==> src/rtl/ddr_axi_pkg.sv <==
// Shared definitions for the DDR write-burst path: FSM states, AXI field widths
// and response codes.
package ddr_axi_pkg;

  typedef enum logic [1:0] {
    ST_IDLE,
    ST_AW,
    ST_W,
    ST_B
  } wr_state_e;

  localparam int unsigned AXI_LEN_W  = 8;
  localparam logic [1:0]  BRESP_OKAY = 2'b00;

  function automatic int unsigned bytes_per_beat(input int unsigned data_width);
    return data_width / 8;
  endfunction

endpackage

==> src/rtl/wbeat_skid.sv <==
// Two-entry register FIFO between the video FIFO read port and the AXI W channel.
// Entry 0 is always the head, so the W data output comes straight from a register.
module wbeat_skid #(
  parameter int unsigned DATA_WIDTH = 256
) (
  input  logic                  clk_i,
  input  logic                  rst_i,
  input  logic                  push_i,
  input  logic [DATA_WIDTH-1:0] data_i,
  input  logic                  pop_i,
  output logic                  valid_o,
  output logic [DATA_WIDTH-1:0] data_o,
  output logic [1:0]            occ_o
);

  logic [DATA_WIDTH-1:0] ent0_q, ent1_q;
  logic [1:0]            occ_q;

  always_ff @(posedge clk_i) begin
    if (rst_i) begin
      occ_q  <= '0;
      ent0_q <= '0;
      ent1_q <= '0;
    end else begin
      case ({push_i, pop_i})
        2'b10: begin
          if (occ_q == 2'd0) ent0_q <= data_i;
          else               ent1_q <= data_i;
          occ_q <= occ_q + 2'd1;
        end
        2'b01: begin
          ent0_q <= ent1_q;
          occ_q  <= occ_q - 2'd1;
        end
        2'b11: begin
          // Simultaneous push/pop keeps occupancy; the new word lands behind the survivor.
          if (occ_q == 2'd1) begin
            ent0_q <= data_i;
          end else begin
            ent0_q <= ent1_q;
            ent1_q <= data_i;
          end
        end
        default: ;
      endcase
    end
  end

  assign valid_o = (occ_q != 2'd0);
  assign data_o  = ent0_q;
  assign occ_o   = occ_q;

endmodule

==> src/rtl/ddr_wr_burst_ctrl.sv <==
// Drains the video write FIFO into fixed-length AXI4 INCR write bursts over a
// linear frame buffer, wrapping to the frame base after each full frame.
module ddr_wr_burst_ctrl
  import ddr_axi_pkg::*;
#(
  parameter int unsigned ADDR_WIDTH  = 28,
  parameter int unsigned DATA_WIDTH  = 256,
  parameter int unsigned LEVEL_WIDTH = 11,
  parameter int unsigned BURST_LEN   = 16,
  parameter int unsigned FRAME_BASE  = 0,
  parameter int unsigned FRAME_WORDS = 57600
) (
  input  logic                      clk,
  input  logic                      rst,
  input  logic                      frame_start,
  output logic                      fifo_rd_en,
  input  logic [DATA_WIDTH-1:0]     fifo_rd_data,
  input  logic                      fifo_rd_empty,
  input  logic [LEVEL_WIDTH-1:0]    fifo_rd_level,
  output logic [ADDR_WIDTH-1:0]     m_awaddr,
  output logic [AXI_LEN_W-1:0]      m_awlen,
  output logic                      m_awvalid,
  input  logic                      m_awready,
  output logic [DATA_WIDTH-1:0]     m_wdata,
  output logic [DATA_WIDTH/8-1:0]   m_wstrb,
  output logic                      m_wlast,
  output logic                      m_wvalid,
  input  logic                      m_wready,
  input  logic                      m_bvalid,
  input  logic [1:0]                m_bresp,
  output logic                      m_bready,
  output logic                      busy,
  output logic                      frame_done,
  output logic                      wr_err
);

  if ((FRAME_WORDS % BURST_LEN) != 0 || BURST_LEN == 0 || BURST_LEN > 256) begin : g_param_chk
    $error("ddr_wr_burst_ctrl: FRAME_WORDS must be a multiple of BURST_LEN and BURST_LEN in 1..256");
  end

  localparam int unsigned BEAT_W = $clog2(BURST_LEN + 1);
  localparam int unsigned CNT_W  = $clog2(FRAME_WORDS + 1);

  localparam logic [ADDR_WIDTH-1:0] BASE_ADDR  = ADDR_WIDTH'(FRAME_BASE);
  localparam logic [ADDR_WIDTH-1:0] ADDR_STEP  = ADDR_WIDTH'(BURST_LEN * bytes_per_beat(DATA_WIDTH));
  localparam logic [BEAT_W-1:0]     BEATS      = BEAT_W'(BURST_LEN);
  localparam logic [BEAT_W-1:0]     LAST_BEAT  = BEAT_W'(BURST_LEN - 1);
  localparam logic [CNT_W-1:0]      CNT_STEP   = CNT_W'(BURST_LEN);
  localparam logic [CNT_W-1:0]      FRAME_LAST = CNT_W'(FRAME_WORDS - BURST_LEN);
  localparam logic [LEVEL_WIDTH-1:0] LVL_MIN   = LEVEL_WIDTH'(BURST_LEN);

  wr_state_e              state_q;
  logic [ADDR_WIDTH-1:0]  addr_q;
  logic [CNT_W-1:0]       frame_cnt_q;
  logic [BEAT_W-1:0]      beat_q;
  logic [BEAT_W-1:0]      rd_cnt_q;
  logic                   rd_inflight_q;
  logic                   restart_q;
  logic                   awvalid_q;
  logic                   bready_q;
  logic                   frame_done_q;
  logic                   wr_err_q;

  logic                   skid_valid;
  logic [DATA_WIDTH-1:0]  skid_data;
  logic [1:0]             skid_occ;
  logic                   w_hs;
  logic                   wlast;
  logic [2:0]             credit;
  logic                   rd_en;

  wbeat_skid #(
    .DATA_WIDTH (DATA_WIDTH)
  ) u_skid (
    .clk_i   (clk),
    .rst_i   (rst),
    .push_i  (rd_inflight_q),
    .data_i  (fifo_rd_data),
    .pop_i   (w_hs),
    .valid_o (skid_valid),
    .data_o  (skid_data),
    .occ_o   (skid_occ)
  );

  assign w_hs  = skid_valid & m_wready;
  assign wlast = skid_valid & (beat_q == LAST_BEAT);

  // Credit counts the beat popped this cycle as free, which sustains one read per clock.
  always_comb begin
    credit = 3'(skid_occ) + 3'(rd_inflight_q) - 3'(w_hs);
    rd_en  = 1'b0;
    if (state_q == ST_W && rd_cnt_q != BEATS && !fifo_rd_empty && credit < 3'd2)
      rd_en = 1'b1;
  end

  always_ff @(posedge clk) begin
    if (rst) begin
      state_q       <= ST_IDLE;
      addr_q        <= BASE_ADDR;
      frame_cnt_q   <= '0;
      beat_q        <= '0;
      rd_cnt_q      <= '0;
      rd_inflight_q <= 1'b0;
      restart_q     <= 1'b0;
      awvalid_q     <= 1'b0;
      bready_q      <= 1'b0;
      frame_done_q  <= 1'b0;
      wr_err_q      <= 1'b0;
    end else begin
      frame_done_q  <= 1'b0;
      rd_inflight_q <= rd_en;
      if (rd_en) rd_cnt_q <= rd_cnt_q + 1'b1;
      if (w_hs)  beat_q   <= beat_q + 1'b1;
      if (frame_start && state_q != ST_IDLE) restart_q <= 1'b1;

      case (state_q)
        ST_IDLE: begin
          if (frame_start) begin
            addr_q      <= BASE_ADDR;
            frame_cnt_q <= '0;
          end
          if (fifo_rd_level >= LVL_MIN && !restart_q) begin
            state_q   <= ST_AW;
            awvalid_q <= 1'b1;
          end
        end
        ST_AW: begin
          if (m_awready) begin
            awvalid_q <= 1'b0;
            beat_q    <= '0;
            rd_cnt_q  <= '0;
            state_q   <= ST_W;
          end
        end
        ST_W: begin
          if (w_hs && wlast) begin
            bready_q <= 1'b1;
            state_q  <= ST_B;
          end
        end
        ST_B: begin
          if (m_bvalid) begin
            bready_q  <= 1'b0;
            restart_q <= 1'b0;
            state_q   <= ST_IDLE;
            if (m_bresp != BRESP_OKAY) wr_err_q <= 1'b1;
            // A frame wrap and a pending restart both land on the base; only the wrap reports done.
            if (frame_cnt_q == FRAME_LAST) begin
              addr_q       <= BASE_ADDR;
              frame_cnt_q  <= '0;
              frame_done_q <= 1'b1;
            end else if (restart_q || frame_start) begin
              addr_q      <= BASE_ADDR;
              frame_cnt_q <= '0;
            end else begin
              addr_q      <= addr_q + ADDR_STEP;
              frame_cnt_q <= frame_cnt_q + CNT_STEP;
            end
          end
        end
      endcase
    end
  end

  assign fifo_rd_en = rd_en;
  assign m_awaddr   = addr_q;
  assign m_awlen    = AXI_LEN_W'(BURST_LEN - 1);
  assign m_awvalid  = awvalid_q;
  assign m_wdata    = skid_data;
  assign m_wstrb    = '1;
  assign m_wlast    = wlast;
  assign m_wvalid   = skid_valid;
  assign m_bready   = bready_q;
  assign busy       = (state_q != ST_IDLE);
  assign frame_done = frame_done_q;
  assign wr_err     = wr_err_q;

endmodule

==> config.mk <==
export PLATFORM = asap7
export DESIGN_NAME = ddr_wr_burst_ctrl
export DESIGN_NICKNAME = d
export VERILOG_FILES = /design/src/rtl/ddr_axi_pkg.sv /design/src/rtl/wbeat_skid.sv /design/src/rtl/ddr_wr_burst_ctrl.sv
export SDC_FILE = /design/constraint.sdc
export NUM_CORES = 1
export LEC_CHECK = 0
export BUFFER_PORTS_ARGS = -buffer_cell BUFx2_ASAP7_75t_R
export CORE_MARGIN = 0.5
export CORE_UTILIZATION = 50
export CORNER = WC
export DETAILED_ROUTE_END_ITERATION = 10
export PLACE_DENSITY = 0.77
export SETUP_SLACK_MARGIN = 30.0
export SYNTH_ARGS = -nofsm -noshare
export SYNTH_HDL_FRONTEND = slang
export SYNTH_SLANG_ARGS = --single-unit
==> constraint.sdc <==
# times in ps, capacitances in fF
create_clock -name clk -period 380 [get_ports clk]
set_input_delay 19 -clock clk [delete_from_list [all_inputs] [get_ports clk]]
set_output_delay 19 -clock clk [all_outputs]
set_load 2 [all_outputs]
==> metrics.txt, run 1 <==
# TYPE chip_impl_metric gauge
chip_impl_metric{name="crit_buf_inv",unit=""} 5
chip_impl_metric{name="drive_gt1_share",unit="%"} 57.7
chip_impl_metric{name="finalWeightedCongestion",unit=""} 0.555
chip_impl_metric{name="grt_pass1_wl",unit="um"} 16600
chip_impl_metric{name="slowest_delay",unit="ps"} 84
chip_impl_metric{name="syn_area",unit="um^2"} 405
chip_impl_metric{name="placement.setup.worst_slack",unit="ps"} -48.5
chip_impl_metric{name="clkLatencyLatePin",unit="ps"} 132
chip_impl_metric{name="final_nets",unit=""} 4808
chip_impl_metric{name="cts.path.max_buffers",unit=""} 3
chip_impl_metric{name="max_clock_freq",unit="GHz"} 2.21
chip_impl_metric{name="boundaryPins",unit=""} 608
chip_impl_metric{name="detail-route-antenna-nets",unit=""} 0
chip_impl_metric{name="largest_net_degree_at_the_start_of_global_routing",unit=""} 98
chip_impl_metric{name="final-hold-violation-count",unit=""} 0
chip_impl_metric{name="antennaDiodeCount",unit=""} 0
chip_impl_info{name="worstSetupPathType",value="flip-flop to flip-flop"} 1
chip_impl_metric{name="placement_rows",unit=""} 105
chip_impl_metric{name="maxCapViolCount",unit=""} 0
chip_impl_metric{name="drt-pass1-iter-count",unit=""} 4
chip_impl_metric{name="report.final.setup_viol",unit=""} 548
chip_impl_metric{name="stdcell_area",unit="um^2"} 521
chip_impl_metric{name="detail_route.iter0.violations",unit=""} 820
chip_impl_metric{name="grtUsageTotal",unit="%"} 14.7
chip_impl_info{name="cts_root_buffer",value="BUFx8_ASAP7_75t_R"} 1
chip_impl_metric{name="grt-ovfl-total",unit=""} 0
chip_impl_metric{name="detail_route.vias_per_cell",unit=""} 7.37
chip_impl_metric{name="wl_per_cell",unit="um"} 2.30
chip_impl_metric{name="timing.setup.tns",unit="ps"} -18665
chip_impl_info{name="critical_path_cell_by_cell",value="BUFx2 -> NAND2x2 -> NAND2x2 -> OAI21x1 -> BUFx6f -> BUFx6f -> BUFx12f -> BUFx3 -> NOR2x1 -> OA21x2"} 1
chip_impl_metric{name="cp_required",unit="ps"} 486
chip_impl_metric{name="worst_pin_slew",unit="ps"} 291
chip_impl_metric{name="timing_max_transition_violations_final",unit=""} 0
chip_impl_metric{name="dpl.hpwl",unit="um"} 6470
chip_impl_info{name="run_status",value="complete, but fails checks"} 1
chip_impl_metric{name="first_global_vias",unit=""} 32700
chip_impl_metric{name="leakagePower",unit="nW"} 8240
chip_impl_metric{name="yosys_warnings",unit=""} 1
chip_impl_metric{name="core_area",unit="um^2"} 805
chip_impl_metric{name="synthesis.area_per_instance",unit="um^2"} 0.118
chip_impl_info{name="hp-class",value="primary input to flip-flop"} 1
chip_impl_metric{name="critical_path_arrival",unit="ps"} 558
chip_impl_metric{name="ys_seq_elements",unit=""} 563
chip_impl_metric{name="die-area",unit="um^2"} 867
chip_impl_metric{name="synth_cell_types",unit=""} 34
chip_impl_metric{name="worst_clock_skew",unit="ps"} 12.9
chip_impl_metric{name="final.min_clock_period",unit="ps"} 452
chip_impl_metric{name="fin_hold_ws",unit="ps"} 8.62
chip_impl_metric{name="cts.htree.levels",unit=""} 2
chip_impl_metric{name="postRouteWirelength",unit="um"} 11100
chip_impl_metric{name="via_total_after_detailed_routing",unit=""} 35500
chip_impl_info{name="nature_of_the_critical_path_endpoint",value="flip-flop"} 1
chip_impl_metric{name="finalPower",unit="W"} 0.00290
chip_impl_metric{name="clock_sink_count",unit=""} 563
chip_impl_info{name="violations",value="negative setup slack"} 1
chip_impl_metric{name="finalWorstSetupSlack",unit="ps"} -71.6
chip_impl_info{name="crit_slowest_cell",value="DFFHQNx1_ASAP7_75t_R"} 1
chip_impl_info{name="clock_tree_from_tritoncts",value="done"} 1
chip_impl_metric{name="die_x",unit="um"} 29.5
chip_impl_metric{name="worst_case_headroom_to_the_max_slew_limit",unit="%"} 9.10
chip_impl_metric{name="powerDensity",unit="mW/mm^2"} 5560
chip_impl_info{name="timing.critical_path.max_delay_family",value="buffers and inverters"} 1
chip_impl_metric{name="start_util",unit="%"} 50.3
chip_impl_metric{name="cp_max_fo",unit=""} 11
chip_impl_metric{name="layout_worst_path_cycle_share",unit="%"} 119
chip_impl_info{name="timing.critical_path.from_type",value="flip-flop"} 1
chip_impl_metric{name="max-vdd-ir-drop",unit="V"} 0.00318
chip_impl_info{name="rsz0062_at_grt",value="true"} 1
chip_impl_metric{name="areaGrowthSynthToFinish",unit="%"} 28.6
chip_impl_metric{name="synthCells",unit=""} 3437
chip_impl_metric{name="place_area",unit="um^2"} 444
chip_impl_metric{name="detail_route.drc_violations",unit=""} 0
chip_impl_metric{name="numCtsBuffers",unit=""} 34
chip_impl_metric{name="floorplan_die_height",unit="um"} 29.5
chip_impl_metric{name="clkSlewWorstSetupHoldPaths",unit="ps"} 23
chip_impl_metric{name="synth_sequential_area_ratio",unit="%"} 40.6
chip_impl_metric{name="port_buffers",unit=""} 554
[worst paths after layout]
kind | slack [ps] | to | startpoint | cells past startpoint
setup reg to reg | -72 | u_skid.data_o[191]$_SDFFE_PP0P_ | u_skid.occ_o[0]$_SDFFE_PP0P_ | 10
hold reg to reg | 85 | rd_cnt_q[3]$_SDFF_PP0_ | rd_cnt_q[3]$_SDFF_PP0_ | 1
hold / removal | 9 | beat_q[0]$_SDFF_PP0_ | m_wready | 4
setup / recovery | -72 | u_skid.data_o[191]$_SDFFE_PP0P_ | u_skid.occ_o[0]$_SDFFE_PP0P_ | 10
[sequential cells by signal (all words and copies together) (netlist names)]
name and cells:
beat_q 5, frame_cnt_q 12, frame_done 1, m_awaddr 19
m_awvalid 1, m_bready 1, rd_cnt_q 5, rd_inflight_q 1
restart_q 1, state_q 2, u_skid.data_o 256, u_skid.ent1_q 256
u_skid.occ_o 2, wr_err 1
[power by group]
group | leakage (nW) | switching (W) | total (W) | internal [W]
Sequential | 1410 | 0.0000129 | 0.00142 | 0.00141
Clock | 295 | 0.000494 | 0.00107 | 0.000580
Combinational | 6530 | 0.000178 | 0.000396 | 0.000212
[cells by family (layout without fill, tap and decap cells)]
family	Yosys count	in the layout	synth area share, %
xor gates and xnor gates	13	13	0.519
AOI/OAI and AO/OA	1333	1333	33.8
and+or+nand+nor	368	368	8.14
other	2	49	0.0216
buffers and inverters	1158	2229	17.0
DFF	563	563	40.6
[layout make-up]
cell class / count / area [um^2]
Fill cell: 3307 / 285
Multi-Input combinational cell: 1714 / 179
Sequential cell: 563 / 164
Timing Repair Buffer: 1619 / 129
Inverter: 551 / 24.2
Clock buffer: 54 / 13.5
Tap cell: 263 / 7.67
Tie cell: 49 / 2.14
Clock inverter: 5 / 0.700
[repair_timing]
item,in CTS,in global routing
setup buffers,11,4
hold buffers,786,2
setup endpoints to repair,561,565
hold endpoints to repair,554,1
gates cloned,0,4
pin swaps,9,0
gates resized for setup,48,20
[cells in the final DEF (no fill, tap or decap), drive strengths merged, types with 2 or more instances in the layout]
master and count:
OR3 23, AND3 21, BUF 1673, TIELO 13, OR2 7, AOI21 3
AND2 14, TIEHI 36, OA211 522, XNOR2 9, OA21 264, AND5 2
OR5 5, XOR2 4, OAI21 22, NOR2 262, AO21 519, OR4 12
NAND2 16, INV 555, AND4 4, DFFHQN 563
[synth_stat cells]
cell type	number	area [um^2]
AOI211x1_ASAP7_75t_R	1	0.175
BUFx4f_ASAP7_75t_R	4	0.467
AOI21x1_ASAP7_75t_R	3	0.350
OR4x2_ASAP7_75t_R	3	0.350
AND2x2_ASAP7_75t_R	13	1.14
OAI21x1_ASAP7_75t_R	22	2.57
AND4x1_ASAP7_75t_R	4	0.408
DFFHQNx1_ASAP7_75t_R	563	164
OA21x2_ASAP7_75t_R	264	26.9
NAND3x1_ASAP7_75t_R	1	0.160
OAI22x1_ASAP7_75t_R	1	0.146
OA211x2_ASAP7_75t_R	522	60.9
INVx1_ASAP7_75t_R	550	24.1
AND3x1_ASAP7_75t_R	21	1.84
TIELOx1_ASAP7_75t_R	1	0.0437
AND2x4_ASAP7_75t_R	1	0.146
NOR2x1_ASAP7_75t_R	262	22.9
XOR2x2_ASAP7_75t_R	4	0.642
BUFx2_ASAP7_75t_R	582	42.4
OR5x1_ASAP7_75t_R	5	0.583
TIEHIx1_ASAP7_75t_R	1	0.0437
BUFx3_ASAP7_75t_R	21	1.84
NAND2x2_ASAP7_75t_R	1	0.146
AND5x1_ASAP7_75t_R	2	0.233
OR3x1_ASAP7_75t_R	23	2.01
INVx2_ASAP7_75t_R	1	0.0583
NAND2x1_ASAP7_75t_R	15	1.31
XNOR2x1_ASAP7_75t_R	1	0.175
XNOR2x2_ASAP7_75t_R	8	1.28
OR2x2_ASAP7_75t_R	7	0.612
AO21x1_ASAP7_75t_R	519	45.4
NOR3x1_ASAP7_75t_R	1	0.160
AO221x1_ASAP7_75t_R	1	0.146
OR4x1_ASAP7_75t_R	9	0.919
[through the flow]
step / utilization, % / cells
after floorplan: - / 3484
after global placement: 55.2 / 3952
after detailed placement: 55.2 / 3952
after CTS: 64.4 / 4808
after global routing: 64.6 / 4818
final: 64.6 / 4818
[worst min-delay path, stage by stage]
cell and delay (ps):
BUFx2_ASAP7_75t_R 21, BUFx8_ASAP7_75t_R 36, INVx1_ASAP7_75t_R 25, OA211x2_ASAP7_75t_R 50
[metal layers]
layer	track usage, %	vias to the layer above	wire [um]
M1	-	13300	-
M2	31.9	18400	3500
M3	31.5	3241	5580
M4	3.71	563	1520
M5	3.96	0	476
M6	0	0	0
M7	0	-	0
Note: power is estimated with default switching activity, not from simulation.
==> run 2: changes to the inputs <==
--- a/config.mk
+++ b/config.mk
@@ -5,7 +5,7 @@
 export SDC_FILE = /design/constraint.sdc
 export NUM_CORES = 1
 export LEC_CHECK = 0
-export BUFFER_PORTS_ARGS = -buffer_cell BUFx2_ASAP7_75t_R
+export BUFFER_PORTS_ARGS = -buffer_cell BUFx3_ASAP7_75t_R
 export CORE_MARGIN = 0.5
 export CORE_UTILIZATION = 50
 export CORNER = WC
==> run 2 against run 1 <==
Fmax shrank 2.5%; clock-buffer cell count shrank 6; via count grew 7.7%; the flow still finishes with violations (negative setup slack).
==> metrics.txt, run 2 (synthesis gave the netlist of run 1 again) <==
# TYPE chip_impl_metric gauge
chip_impl_info{name="violations",value="negative setup slack"} 1
chip_impl_metric{name="critical_path_arrival",unit="ps"} 444
chip_impl_metric{name="clkSlewWorstSetupHoldPaths",unit="ps"} 27
chip_impl_metric{name="port_buffers",unit=""} 554
chip_impl_metric{name="timing_max_transition_violations_final",unit=""} 0
chip_impl_metric{name="register_area",unit="um^2"} 164
chip_impl_metric{name="worst_clock_skew",unit="ps"} 21.0
chip_impl_metric{name="multi_input_gate_area",unit="um^2"} 179
chip_impl_metric{name="powerDensity",unit="mW/mm^2"} 5430
chip_impl_metric{name="detail_route.vias_per_cell",unit=""} 7.44
chip_impl_metric{name="worst_pin_slew",unit="ps"} 202
chip_impl_metric{name="cp_max_fo",unit=""} 4
chip_impl_metric{name="cp_required",unit="ps"} 361
chip_impl_metric{name="max-vdd-ir-drop",unit="V"} 0.00356
chip_impl_metric{name="instances_no_fill",unit=""} 5139
chip_impl_metric{name="layout_worst_path_cycle_share",unit="%"} 122
chip_impl_metric{name="first_global_vias",unit=""} 32400
chip_impl_metric{name="placement.setup.worst_slack",unit="ps"} -36.3
chip_impl_info{name="final_common_cell",value="BUFx2_ASAP7_75t_R"} 1
chip_impl_metric{name="route.m4.wl",unit="um"} 1760
chip_impl_metric{name="dpl.cell_count",unit=""} 3941
chip_impl_metric{name="die-area",unit="um^2"} 867
chip_impl_info{name="final_cell_mix",value="BUFx2_ASAP7_75t_R (1150), BUFx3_ASAP7_75t_R (621), DFFHQNx1_ASAP7_75t_R (563), INVx1_ASAP7_75t_R (549), OA211x2_ASAP7_75t_R (522)"} 1
chip_impl_metric{name="placement_rows",unit=""} 105
chip_impl_metric{name="drive_gt1_share",unit="%"} 60.5
chip_impl_info{name="clock_tree_from_tritoncts",value="done"} 1
chip_impl_metric{name="final.min_clock_period",unit="ps"} 463
chip_impl_metric{name="largest_net_degree_at_the_start_of_global_routing",unit=""} 81
chip_impl_info{name="cts_root_buffer",value="BUFx8_ASAP7_75t_R"} 1
chip_impl_info{name="worstSetupPathType",value="flip-flop to primary output"} 1
chip_impl_metric{name="finalWorstSetupSlack",unit="ps"} -83.1
chip_impl_metric{name="boundaryPins",unit=""} 608
chip_impl_metric{name="clkLatencyLatePin",unit="ps"} 156
chip_impl_info{name="run_status",value="complete, but fails checks"} 1
chip_impl_metric{name="cts.path.max_buffers",unit=""} 3
chip_impl_metric{name="wl_per_cell",unit="um"} 2.47
chip_impl_metric{name="leakagePower",unit="nW"} 9620
chip_impl_metric{name="final_nets",unit=""} 5128
chip_impl_info{name="hp-class",value="primary input to flip-flop"} 1
chip_impl_metric{name="maxCapViolCount",unit=""} 0
chip_impl_metric{name="cts.htree.levels",unit=""} 1
chip_impl_metric{name="postRouteWirelength",unit="um"} 12700
chip_impl_metric{name="finalPower",unit="W"} 0.00306
chip_impl_metric{name="finalWeightedCongestion",unit=""} 0.570
chip_impl_metric{name="clock_sink_count",unit=""} 563
chip_impl_info{name="timing.critical_path.from_type",value="flip-flop"} 1
chip_impl_metric{name="dpl.hpwl",unit="um"} 6560
chip_impl_metric{name="die_x",unit="um"} 29.5
chip_impl_metric{name="via_total_after_detailed_routing",unit=""} 38300
chip_impl_metric{name="drt-pass1-iter-count",unit=""} 4
chip_impl_metric{name="grt-ovfl-total",unit=""} 0
chip_impl_info{name="rsz0062_at_grt",value="true"} 1
chip_impl_metric{name="detailed_routed_wire_length_on_m3",unit="um"} 6540
chip_impl_metric{name="num-fill-cells",unit=""} 2940
chip_impl_metric{name="start_util",unit="%"} 50.3
chip_impl_metric{name="worst_case_headroom_to_the_max_slew_limit",unit="%"} 36.9
chip_impl_metric{name="numCtsBuffers",unit=""} 31
chip_impl_metric{name="detail_route.iter0.violations",unit=""} 865
chip_impl_metric{name="final-hold-violation-count",unit=""} 0
chip_impl_metric{name="report.final.setup_viol",unit=""} 510
chip_impl_metric{name="detail-route-antenna-nets",unit=""} 0
chip_impl_metric{name="areaGrowthSynthToFinish",unit="%"} 39.1
chip_impl_metric{name="antennaDiodeCount",unit=""} 0
chip_impl_metric{name="core_area",unit="um^2"} 805
chip_impl_metric{name="grt_pass1_wl",unit="um"} 16400
chip_impl_metric{name="floorplan_die_height",unit="um"} 29.5
chip_impl_info{name="nature_of_the_critical_path_endpoint",value="primary output"} 1
chip_impl_metric{name="grtUsageTotal",unit="%"} 14.4
chip_impl_metric{name="wl_m2",unit="um"} 3780
chip_impl_metric{name="detail_route.drc_violations",unit=""} 0
chip_impl_metric{name="max_clock_freq",unit="GHz"} 2.16
==> run 2: changes by cell type in the layout (fill, tap and decap cells not counted), moves of 4 or more <==
cell / before / now
NOR2x2_ASAP7_75t_R: 118 / 123
BUFx10_ASAP7_75t_R: 6 / 11
NOR2x1_ASAP7_75t_R: 144 / 139
BUFx24_ASAP7_75t_R: 1 / 7
BUFx3_ASAP7_75t_R: 51 / 621
BUFx5_ASAP7_75t_R: 9 / 5
BUFx12f_ASAP7_75t_R: 11 / 58
BUFx2_ASAP7_75t_R: 1447 / 1150
BUFx6f_ASAP7_75t_R: 95 / 89
==> run 2: path summary, 6_finish.rpt <==
| path | cells past startpoint | from | end | slack, ps |
|---|---|---|---|---|
| max | 6 | u_skid.occ_o[0]$_SDFFE_PP0P_ | fifo_rd_en | -83 |
| min | 6 | fifo_rd_level[7] | state_q[0]$_SDFFE_PP0P_ | 10 |
| max reg2reg | 11 | u_skid.occ_o[0]$_SDFFE_PP0P_ | u_skid.data_o[254]$_SDFFE_PP0P_ | -81 |
| min reg2reg | 1 | rd_cnt_q[3]$_SDFF_PP0_ | rd_cnt_q[3]$_SDFF_PP0_ | 85 |
==> run 2: per-layer routing <==
metal / share of wire (%) / GRT usage (%) / vias to the layer above
M6: 0.047 / 0 / 4
M3: 51 / 30.6 / 3789
M1: - / - / 13900
M5: 4.8 / 3.22 / 6
M2: 30 / 32.8 / 19900
M4: 14 / 2.95 / 660
M7: 0.047 / 0 / -
==> run 2: critical path, cell delays in order, from the launching register on <==
cell and delay [ps]:
DFFHQNx1_ASAP7_75t_R 82, BUFx3_ASAP7_75t_R 35, AO21x1_ASAP7_75t_R 36, AND4x1_ASAP7_75t_R 58, OAI21x1_ASAP7_75t_R 26, NOR2x1_ASAP7_75t_R 24
BUFx3_ASAP7_75t_R 36
==> run 2: cell type report <==
class / count / share of cell area [%]
tie cells: 49 / 0.381
well taps: 263 / 1.36
clock inverters: 9 / 0.179
clock buffers: 48 / 2.56
flip-flops and latches: 563 / 29.2
multi-input cells: 1714 / 31.9
inverters: 551 / 4.31
repair buffers: 1942 / 30.2
==> run 2: what timing repair did <==
item | 4_1_cts | 5_1_grt
pin swaps | 4 | 20
endpoints found under the hold margin | 563 | 127
setup buffers | 15 | 43
hold buffers | 805 | 249
gates cloned | 9 | 20
endpoints found under the setup margin | 566 | 574
gates resized for setup | 78 | 152
==> run 2: metrics by stage <==
step | util, % | setup TNS [ps] | cell area (um^2) | hold WS (ps)
final | 69.9 | -18764 | 563 | 9.68
after global routing | 69.9 | -25298 | 563 | 3.17
after CTS | 66.0 | -14522 | 532 | -38.2
after detailed placement | 56.1 | -12168 | 452 | 53.6
after global placement | 56.1 | -11254 | 452 | 51.8
after floorplan | - | -11055 | 429 | 10.3
==> run 2: where the power goes <==
part | leakage, nW | total, W | switching, W | internal (W)
logic | 7880 | 0.000477 | 0.000198 | 0.000271
registers | 1410 | 0.00142 | 0.0000138 | 0.00141
clock network | 327 | 0.00116 | 0.000508 | 0.000650
total | 9620 | 0.00306 | 0.000720 | 0.00233
